$ cat config.mk
export PLATFORM = asap7
export DESIGN_NAME = br_recover_ctrl
export DESIGN_NICKNAME = d
export VERILOG_FILES = /design/src/rtl/br_recover_ctrl.sv
export SDC_FILE = /design/constraint.sdc
export NUM_CORES = 1
export LEC_CHECK = 0
export BUFFER_PORTS_ARGS = -buffer_cell BUFx4_ASAP7_75t_R
export CAP_MARGIN = 5
export CORE_MARGIN = 1.5
export CORE_UTILIZATION = 28
export CORNER = TC
export DETAILED_ROUTE_END_ITERATION = 10
export GPL_TIMING_DRIVEN = 0
export SLEW_MARGIN = 40
export SYNTH_ARGS = -nofsm -noshare
export SYNTH_HDL_FRONTEND = slang
export SYNTH_SLANG_ARGS = --single-unit
$ cat constraint.sdc
# times in ps, capacitances in fF
create_clock -name clk -period 600 [get_ports clk]
set_input_delay 30 -clock clk [delete_from_list [all_inputs] [get_ports clk]]
set_output_delay 30 -clock clk [all_outputs]
set_load 1 [all_outputs]
$ cat src/rtl/br_recover_ctrl.sv
// rtl/br_recover_ctrl.sv - branch resolution and misprediction recovery controller
// Optional statistics counters enabled by defining BP_STATS_EN.
module br_recover_ctrl #(
    parameter int CNT_W = 32
) (
    input  logic             clk,
    input  logic             rst,
    input  logic             ex_valid,
    input  logic             is_br_EX,
    input  logic             br_EX,
    input  logic [31:0]      PC_EX,
    input  logic [31:0]      br_target,
    input  logic             jmp_EX,
    input  logic [31:0]      NPC_Pred_EX,
    input  logic             redirect_ready,
    output logic             redirect_valid,
    output logic [31:0]      redirect_pc,
    output logic             flush_IF,
    output logic             flush_ID,
    output logic             fail,
    output logic             btb_upd_valid,
    output logic [31:0]      btb_upd_pc,
    output logic [31:0]      btb_upd_target,
    output logic             btb_upd_taken,
    output logic [CNT_W-1:0] br_cnt,
    output logic [CNT_W-1:0] miss_cnt
);

    typedef enum logic {
        IDLE     = 1'b0,
        REDIRECT = 1'b1
    } state_t;

    state_t      state;
    state_t      state_nxt;
    logic [31:0] pc_plus4;
    logic [31:0] real_npc;
    logic        mispredict;
    logic        in_idle;
    logic        resolve_br;
    logic        pred_unused;

    assign pc_plus4    = PC_EX + 32'd4;
    assign real_npc    = (is_br_EX && br_EX) ? br_target : pc_plus4;
    assign mispredict  = ex_valid && (real_npc != NPC_Pred_EX);
    assign in_idle     = (state == IDLE);
    assign resolve_br  = in_idle && ex_valid && is_br_EX;
    // The direction prediction is already folded into NPC_Pred_EX.
    assign pred_unused = jmp_EX;

    always_ff @(posedge clk) begin
        if (rst) begin
            state <= IDLE;
        end else begin
            state <= state_nxt;
        end
    end

    always_comb begin
        state_nxt = state;
        case (state)
            IDLE:     if (mispredict) state_nxt = REDIRECT;
            REDIRECT: if (redirect_ready) state_nxt = IDLE;
            default:  state_nxt = IDLE;
        endcase
    end

    always_comb begin
        redirect_valid = 1'b0;
        flush_IF       = 1'b0;
        flush_ID       = 1'b0;
        if (state == REDIRECT) begin
            redirect_valid = 1'b1;
            flush_IF       = 1'b1;
            flush_ID       = 1'b1;
        end
    end

    // Instructions reaching EX while a redirect is pending are wrong-path and ignored.
    always_ff @(posedge clk) begin
        if (rst) begin
            fail           <= 1'b0;
            redirect_pc    <= 32'd0;
            btb_upd_valid  <= 1'b0;
            btb_upd_pc     <= 32'd0;
            btb_upd_target <= 32'd0;
            btb_upd_taken  <= 1'b0;
        end else begin
            fail          <= in_idle && mispredict;
            btb_upd_valid <= 1'b0;
            if (in_idle && mispredict) begin
                redirect_pc <= real_npc;
            end
            if (resolve_br) begin
                btb_upd_valid  <= 1'b1;
                btb_upd_pc     <= PC_EX;
                btb_upd_target <= br_target;
                btb_upd_taken  <= br_EX;
            end else if (in_idle && ex_valid && mispredict) begin
                // A non-branch was predicted taken: overwrite the aliasing entry as not-taken.
                btb_upd_valid  <= 1'b1;
                btb_upd_pc     <= PC_EX;
                btb_upd_target <= pc_plus4;
                btb_upd_taken  <= 1'b0;
            end
        end
    end

`ifdef BP_STATS_EN
    always_ff @(posedge clk) begin
        if (rst) begin
            br_cnt   <= '0;
            miss_cnt <= '0;
        end else begin
            if (resolve_br && (br_cnt != {CNT_W{1'b1}})) begin
                br_cnt <= br_cnt + 1'b1;
            end
            if (in_idle && mispredict && (miss_cnt != {CNT_W{1'b1}})) begin
                miss_cnt <= miss_cnt + 1'b1;
            end
        end
    end
`else
    assign br_cnt   = '0;
    assign miss_cnt = '0;
`endif

endmodule

==> results of run 1 <==
## per-layer routing
layer | GRT usage (%) | vias up
M1 | - | 3705
M2 | 20.4 | 5326
M3 | 17.0 | 832
M4 | 4.15 | 186
M5 | 3.35 | 2
M6 | 0 | 2
M7 | 0 | -
## what timing repair did
action                    in CTS  in global routing
hold buffers                  34                  1
resized for setup              0                  0
hold endpoints to repair      35                  1
## Yosys cell counts (all sizes together) (4+ instances only)
cell and count:
OR4 7, OR2 22, XOR2 12, OA211 93, XNOR2 39, OAI21 5, AO32 5, OR3 73
AND2 30, OA21 45, INV 122, NAND3 10, DFFHQN 100, AND4 31, OA31 6, NOR2 17
AO21 37, NAND2 42, AO31 5, AOI211 9, NOR3 4, AND5 10, BUF 136, AND3 44
AOI21 21
## cells by family (layout without fill, tap and decap cells)
logic type / after synthesis / in the layout / synth area share [%]
DFF: 100 / 100 / 26.9
xor gates and xnor gates: 51 / 51 / 7.55
buffers and inverters: 258 / 506 / 14.5
AOI/OAI and AO/OA: 234 / 234 / 25.6
other: 1 / 64 / 0.0403
and+or+nand+nor: 291 / 291 / 25.4
## report_power, final
group | switching, mW | internal [mW] | total [mW]
Sequential | 0.00681 | 0.217 | 0.224
Clock | 0.0726 | 0.0686 | 0.141
Combinational | 0.0965 | 0.117 | 0.214
## layout make-up
class,count,share of cell area [%]
Clock buffer,13,1.44
Buffer,136,7.41
Tie cell,64,1.99
Multi-Input combinational cell,576,45.2
Inverter,122,3.79
Clock inverter,2,0.301
Sequential cell,100,20.7
Tap cell,144,2.99
Timing Repair Buffer,233,16.2
## registers in the layout (all words and copies together), names as in the netlist
name            count
fail                1
btb_upd_pc         32
btb_upd_target     32
state               1
redirect_pc        32
btb_upd_taken       1
btb_upd_valid       1
## stage by stage
step / util (%) / power, mW / hold WS, ps / setup slack, ps / cell area [um^2]
finish: 36.8 / 0.579 / 5.50 / 135 / 141
global route: 36.8 / 0.597 / 1.14 / 125 / 141
CTS: 36.8 / 0.581 / 0.219 / 143 / 141
global placement: 35.5 / 0.441 / 54.3 / 72.9 / 136
floorplan: - / 0.364 / 25.7 / 135 / 111
detailed placement: 35.5 / 0.442 / 54.2 / 74.2 / 136
## path summary, 6_finish.rpt
check             cells after the start       startpoint  slack (ps)            endpoint
setup reg to reg                      5            state         301  btb_upd_target[30]
setup / recovery                     16         PC_EX[3]         135  btb_upd_target[26]
hold / removal                        4     br_target[7]           6   btb_upd_target[7]
hold reg to reg                       1  redirect_pc[16]          60     redirect_pc[16]
## worst max-delay path: stages
cell and delay, ps:
BUFx2 13, BUFx4 28, AND3x1 30, BUFx6f 23, AND4x1 30, BUFx2 36
XNOR2x2 43, NAND2x1 10, AND4x1 34, AND5x1 49, AND4x2 47, BUFx3 34
BUFx2 40, AO21x1 27, OA21x2 22, OA21x2 20
==> results by group, run 1 <==
Run status
  – Outcome: completed

Detailed routing
  – Post-route ant nets: 0
  – M2 WL: approximately 1500 um
  – Vias per cell: around 7.2
  – Drt wl/cell: between 2 and 3 um
  – Residual DRC count: 0
  – DR WL M3: around 1800 um
  – Via count: between 10k and 15k
  – TritonRoute pass-1 iters: 4
  – Final WL: around 4100 um
  – Drt initial violations: ~200
  – M4 WL: between 500 and 600 um
  – Max layer used: M7

CTS
  – Clock transition at path regs: 31 ps
  – Clock sink count: 100
  – CTS Buf Count: 9
  – CTS root buf: BUFx4
  – CTS tree: done
  – CTS max path bufs: 2
  – H-tree Lvls: 3
  – Clock Latency Late Sink: around 69 ps
  – Post-CTS Setup Repair Bufs: 0

STA
  – Clock skew: about 4.2 ps
  – Final hold violations: 0
  – Final count of pins violating max slew: 0
  – Setup TNS: 0 ps
  – Tmin final: roughly 460 ps
  – Fmax: ~2200 MHz
  – Setup violations, final: 0
  – Unrepaired setup endpoints after global routing: false
  – Fin crit share: just under 80%
  – Worst-margin pin slew: 70.0 ps
  – Rel. slew slack: around four fifths

Placed design
  – Routability congestion estimate from global placement: 0.621
  – Port Buf Inserts: ~200
  – Placed cell count: roughly 1.3k
  – Dpl hpwl: 3320 um

Power
  – Leakage: roughly 130 nW
  – Maximum VDD drop: about 1500 uV
  – Pwr/cell area: between 4000 and 5000 nW/um^2

Synth
  – Top_reg_cell synth: DFFHQNx1
  – YS warnings: 1
  – Sequential share of the synthesized area: 26.9%
  – Synth Area per Inst: approximately 0.12 um^2
  – Cells after Synth: between 900 and 1k
  – Synth area leaders: DFFHQNx1 (27%), OA211x2 (10%), BUFx2 (8.3%), OR3x1 (5.9%), XNOR2x2 (5.8%)
  – Yosys top cell area share: between 20% and 30%
  – Number of library cell types mapped by synthesis: 37
  – Synthesis-stage register bit count: 100
  – Most area-hungry cell type in the Yosys netlist: DFFHQNx1
  – Async set-reset flop share out of synthesis: 0%
  – Cell area after synthesis: 108 um^2

Die
  – Starting density of the core: 28.4%
  – Core area: 382 um^2
  – Die Y-Extent: 22.7 um
  – IO Pins: about 270
  – DIE AREA: 514 um^2
  – Row count: slightly above 70
  – Die Wd: 22.7 um

Worst setup path
  – Crit Path Max Fanout: 10
  – CP Capture Type: flop
  – Worst path required time: approximately 660 ps
  – CP Class: primary input to flop
  – Worst EP arrival: between 500 and 600 ps
  – Startpoint Class: primary input

Layout
  – Nets: 1345
  – FF+latch area: a little under 30 um^2
  – Fraction of layout cells with a size suffix above 1: 51.4%
  – Number of diodes: 0
  – Most common cell after layout, fill and taps aside: BUFx4
  – Fill cell count: just under 2k
  – P&R area growth vs syn: 29.7%
  – Commonest non-fill, non-tap cells in the layout: BUFx4 (207), BUFx2 (158), INVx1 (122)
  – Final Instance Count excl. Fillers: roughly 1.4k
  – Multi-input gate area: around 64 um^2

GRT
  – Vias in the first global route: 8794
  – First-pass GRT wire length: approximately 5600 um
  – Grt total ovfl: 0
  – Largest net degree at the start of global routing: 17
  – GRT Total Usage: a little under a tenth

Worst hold path
  – Hold Crit Class: primary input to flop

Flow run
  – Max-cap violations: 0
No activity file was read; power rests on OpenSTA's default activity.
==> run 2, diff against run 1 <==
- clock period: 600 -> 480 ps (I/O delays scaled with it)
==> run 2 against run 1 <==
Design area rose by 0.26%. Core utilization up 0.095 points. Setup slack worse by 110 ps. Final cell count increased by 0.36%. Clock-buffer cell count stayed put. First-iteration DRC count fell by 5.6%. Sequential share of layout area is 0.054 points lower. Total power is 25% higher. Register-to-register slack worse by 120 ps. Global-route usage barely moved. Critical endpoint is now btb_upd_pc[14].
==> results by group, run 2 (synthesis results as in run 1) <==
Run status
  – Outcome: completed

Worst setup path
  – R2R cell count: 6 (+1)
  – CP Capture Type: flop
  – WP buf/inv: 5 (-1)
  – Reg2reg setup slack: 181 ps (-119 ps)
  – CP Class: primary input to flop
  – Crit path capture: btb_upd_pc[14]
  – Critical-path cell list: BUFx2 -> BUFx4 -> AND3x1 -> BUFx6f -> AND4x1 -> BUFx2 -> XNOR2x2 -> NAND2x1 -> AND4x1 -> AND5x1 -> AND4x2 -> AOI21x1 -> NOR2x1 -> BUFx2 -> OA211x2
  – Slowest-stage cell, CP: AND5x1
  – Worst flop-to-flop path endpoint: btb_upd_target[29]
  – CP top delay family: simple AND/OR/NAND/NOR gates
  – CP startpoint: PC_EX[3]
  – Worst r2r src: state
  – Worst path required time: 537 ps (-124 ps)
  – Most used cell, CP: BUFx2
  – Crit Path Max Fanout: 10 (unchanged)
  – Startpoint Class: primary input
  – Slowest stage delay, CP: 48 ps (about the same)
  – Critical Path Stages: 15 (-1)
  – Worst EP arrival: 515 ps (-10 ps)

Layout
  – Fraction of layout cells with a size suffix above 1: 51.6% (+0.19 points)
  – Nets: 1350 (+0.37%)
  – Utilization after layout: 36.9% (+0.095 points)
  – P&R area growth vs syn: 30.0%
  – Commonest non-fill, non-tap cells in the layout: BUFx4 (207), BUFx2 (163), INVx1 (122)
  – Largest registers: btb_upd_pc (32), btb_upd_target (32), redirect_pc (32)
  – Most common cell after layout, fill and taps aside: BUFx4
  – Fill cell count: 1975 (+0.15%)
  – Post-route cell area: 141 um^2 (+0.26%)
  – Number of diodes: 0 (unchanged)

Power
  – Switching Share: 30.4% (+0.043 points)
  – Pwr/cell area: 5140 nW/um^2 (+25%)
  – Switching power: 221 uW (+25%)
  – Comb pwr share: 37.0% (about the same)
  – Maximum VDD drop: 1910 uV (+25%)
  – PnR Total Power: 725 uW (+25%)
  – Int Power: 505 uW (+25%)
  – Leakage: 126 nW (+0.27%)
  – Flop pwr share: 38.6% (about the same)
  – Clk network pwr share: 24.4% (about the same)

Detailed routing
  – M4 WL: 497 um (-0.80%)
  – M2 WL: 1540 um (+0.26%)
  – Drt wl/cell: 2.91 um (-0.43%)
  – Post-route ant nets: 0 (unchanged)
  – Final WL: 4050 um (about the same)
  – DR WL M3: 1780 um (+0.11%)
  – Vias per cell: 7.19 (-0.65%)
  – Via count: 10.0k (-0.29%)
  – Drt initial violations: 186 (-5.6%)
  – Residual DRC count: 0 (unchanged)
  – TritonRoute pass-1 iters: 5 (+1)

STA
  – Fmax: approximately 2200 MHz
  – Setup TNS: 0 ps (unchanged)
  – Clock skew: 4.60 ps (+0.384 ps)
  – Final hold violations: 0 (unchanged)
  – Fin crit share: a little over nine tenths
  – Setup violations, final: 0 (unchanged)
  – Worst-margin pin slew: 73.4 ps (+3.40 ps)
  – Unrepaired setup endpoints after global routing: false
  – Final count of pins violating max slew: 0 (unchanged)
  – Tmin final: about 460 ps
  – Rel. slew slack: 77.1% (-1.1 points)
  – Hold_ws: 3.29 ps (-2.21 ps)

CTS
  – Clock sink count: 100 (unchanged)
  – Clock transition at path regs: 34 ps (+3 ps)
  – Clock Latency Late Sink: 69 ps (about the same)
  – CTS root buf: BUFx4
  – CTS Buf Count: 9 (unchanged)
  – CTS max path bufs: 2 (unchanged)
  – Post-CTS Setup Repair Bufs: 0 (unchanged)
  – CTS tree: done
  – H-tree Lvls: 3 (unchanged)

Flow run
  – Max-cap violations: 0 (unchanged)

Die
  – IO Pins: 269 (unchanged)
  – Starting density of the core: 28.4% (unchanged)
  – DIE AREA: 514 um^2 (unchanged)
  – Row count: 72 (unchanged)
  – Die Wd: 22.7 um (unchanged)
  – Core area: 382 um^2 (unchanged)
  – Die Y-Extent: 22.7 um (unchanged)

Placed design
  – Port Buf Inserts: 198 (unchanged)
  – Routability congestion estimate from global placement: 0.621 (unchanged)
  – Placed Area: 136 um^2 (unchanged)
  – Dpl hpwl: 3320 um (unchanged)

GRT
  – Grt total ovfl: 0 (unchanged)
  – Largest net degree at the start of global routing: 17 (unchanged)
  – Vias in the first global route: 8824 (+0.34%)
  – First-pass GRT wire length: 5580 um (+0.11%)
  – GRT Total Usage: 9.14% (about the same)

Worst hold path
  – Hold Crit Class: primary input to flop
[run 2: changes by cell type in the layout (fill, tap and decap cells not counted)]
cell and change:
BUFx2 +5
[run 2: worst reg2reg max path: stages, from the launching register on]
cell and delay, ps:
DFFHQNx1 80, NAND2x1 50, BUFx2 48, BUFx2 46
OR3x1 35, OAI21x1 13, AOI211x1 15
[run 2: repair_timing]
action,4_1_cts,5_1_grt
endpoints found under the hold margin,37,3
hold buffers,37,3
resized for setup,0,0
[run 2: cell type report]
| class | count | area [um^2] | share of cell area [%] |
|---|---|---|---|
| clock buffer | 13 | 2.03 | 1.44 |
| clock inverter | 2 | 0.423 | 0.300 |
| multi-input combinational | 576 | 63.5 | 45.0 |
| sequential | 100 | 29.2 | 20.7 |
| timing repair buffer | 238 | 23.1 | 16.4 |
| tie | 64 | 2.80 | 1.99 |
| buffer | 136 | 10.4 | 7.39 |
| inverter | 122 | 5.34 | 3.78 |
| tap | 144 | 4.20 | 2.98 |
[run 2: how the worst min path moves through the flow]
stage / start / endpoint / slack [ps] / cells after the start
detailed placement: rst / redirect_pc[16] / 48 / 2
floorplan: rst / redirect_pc[16] / 20 / 1
global placement: rst / redirect_pc[16] / 48 / 2
CTS: br_target[1] / btb_upd_target[1] / 0.2 / 3
global route: br_target[27] / btb_upd_target[27] / 0.06 / 4
finish: br_target[27] / btb_upd_target[27] / 3 / 4
[run 2: power groups by stage]
stage	Combinational (mW)	Clock, mW	Sequential, mW
6_report	0.268	0.177	0.280
5_1_grt	0.280	0.185	0.281
4_1_cts	0.267	0.179	0.280
3_5_place_dp	0.261	0	0.290
3_3_place_gp	0.261	0	0.290
2_1_floorplan	0.166	0	0.289
[run 2: per-stage QoR]
stage          instances  worst slack (ps)
2_1_floorplan        998              21.1
3_3_place_gp        1340             -41.1
3_5_place_dp        1340             -39.8
4_1_cts             1392              28.5
5_1_grt             1395              11.1
6_report            1395              22.1
[run 2: per-layer routing]
metal / part of all wire, % / GRT usage [%]
M7: 0 / 0
M6: 0 / 0
M5: 6.0 / 3.35
M4: 12 / 4.14
M3: 44 / 17.0
M2: 38 / 20.4
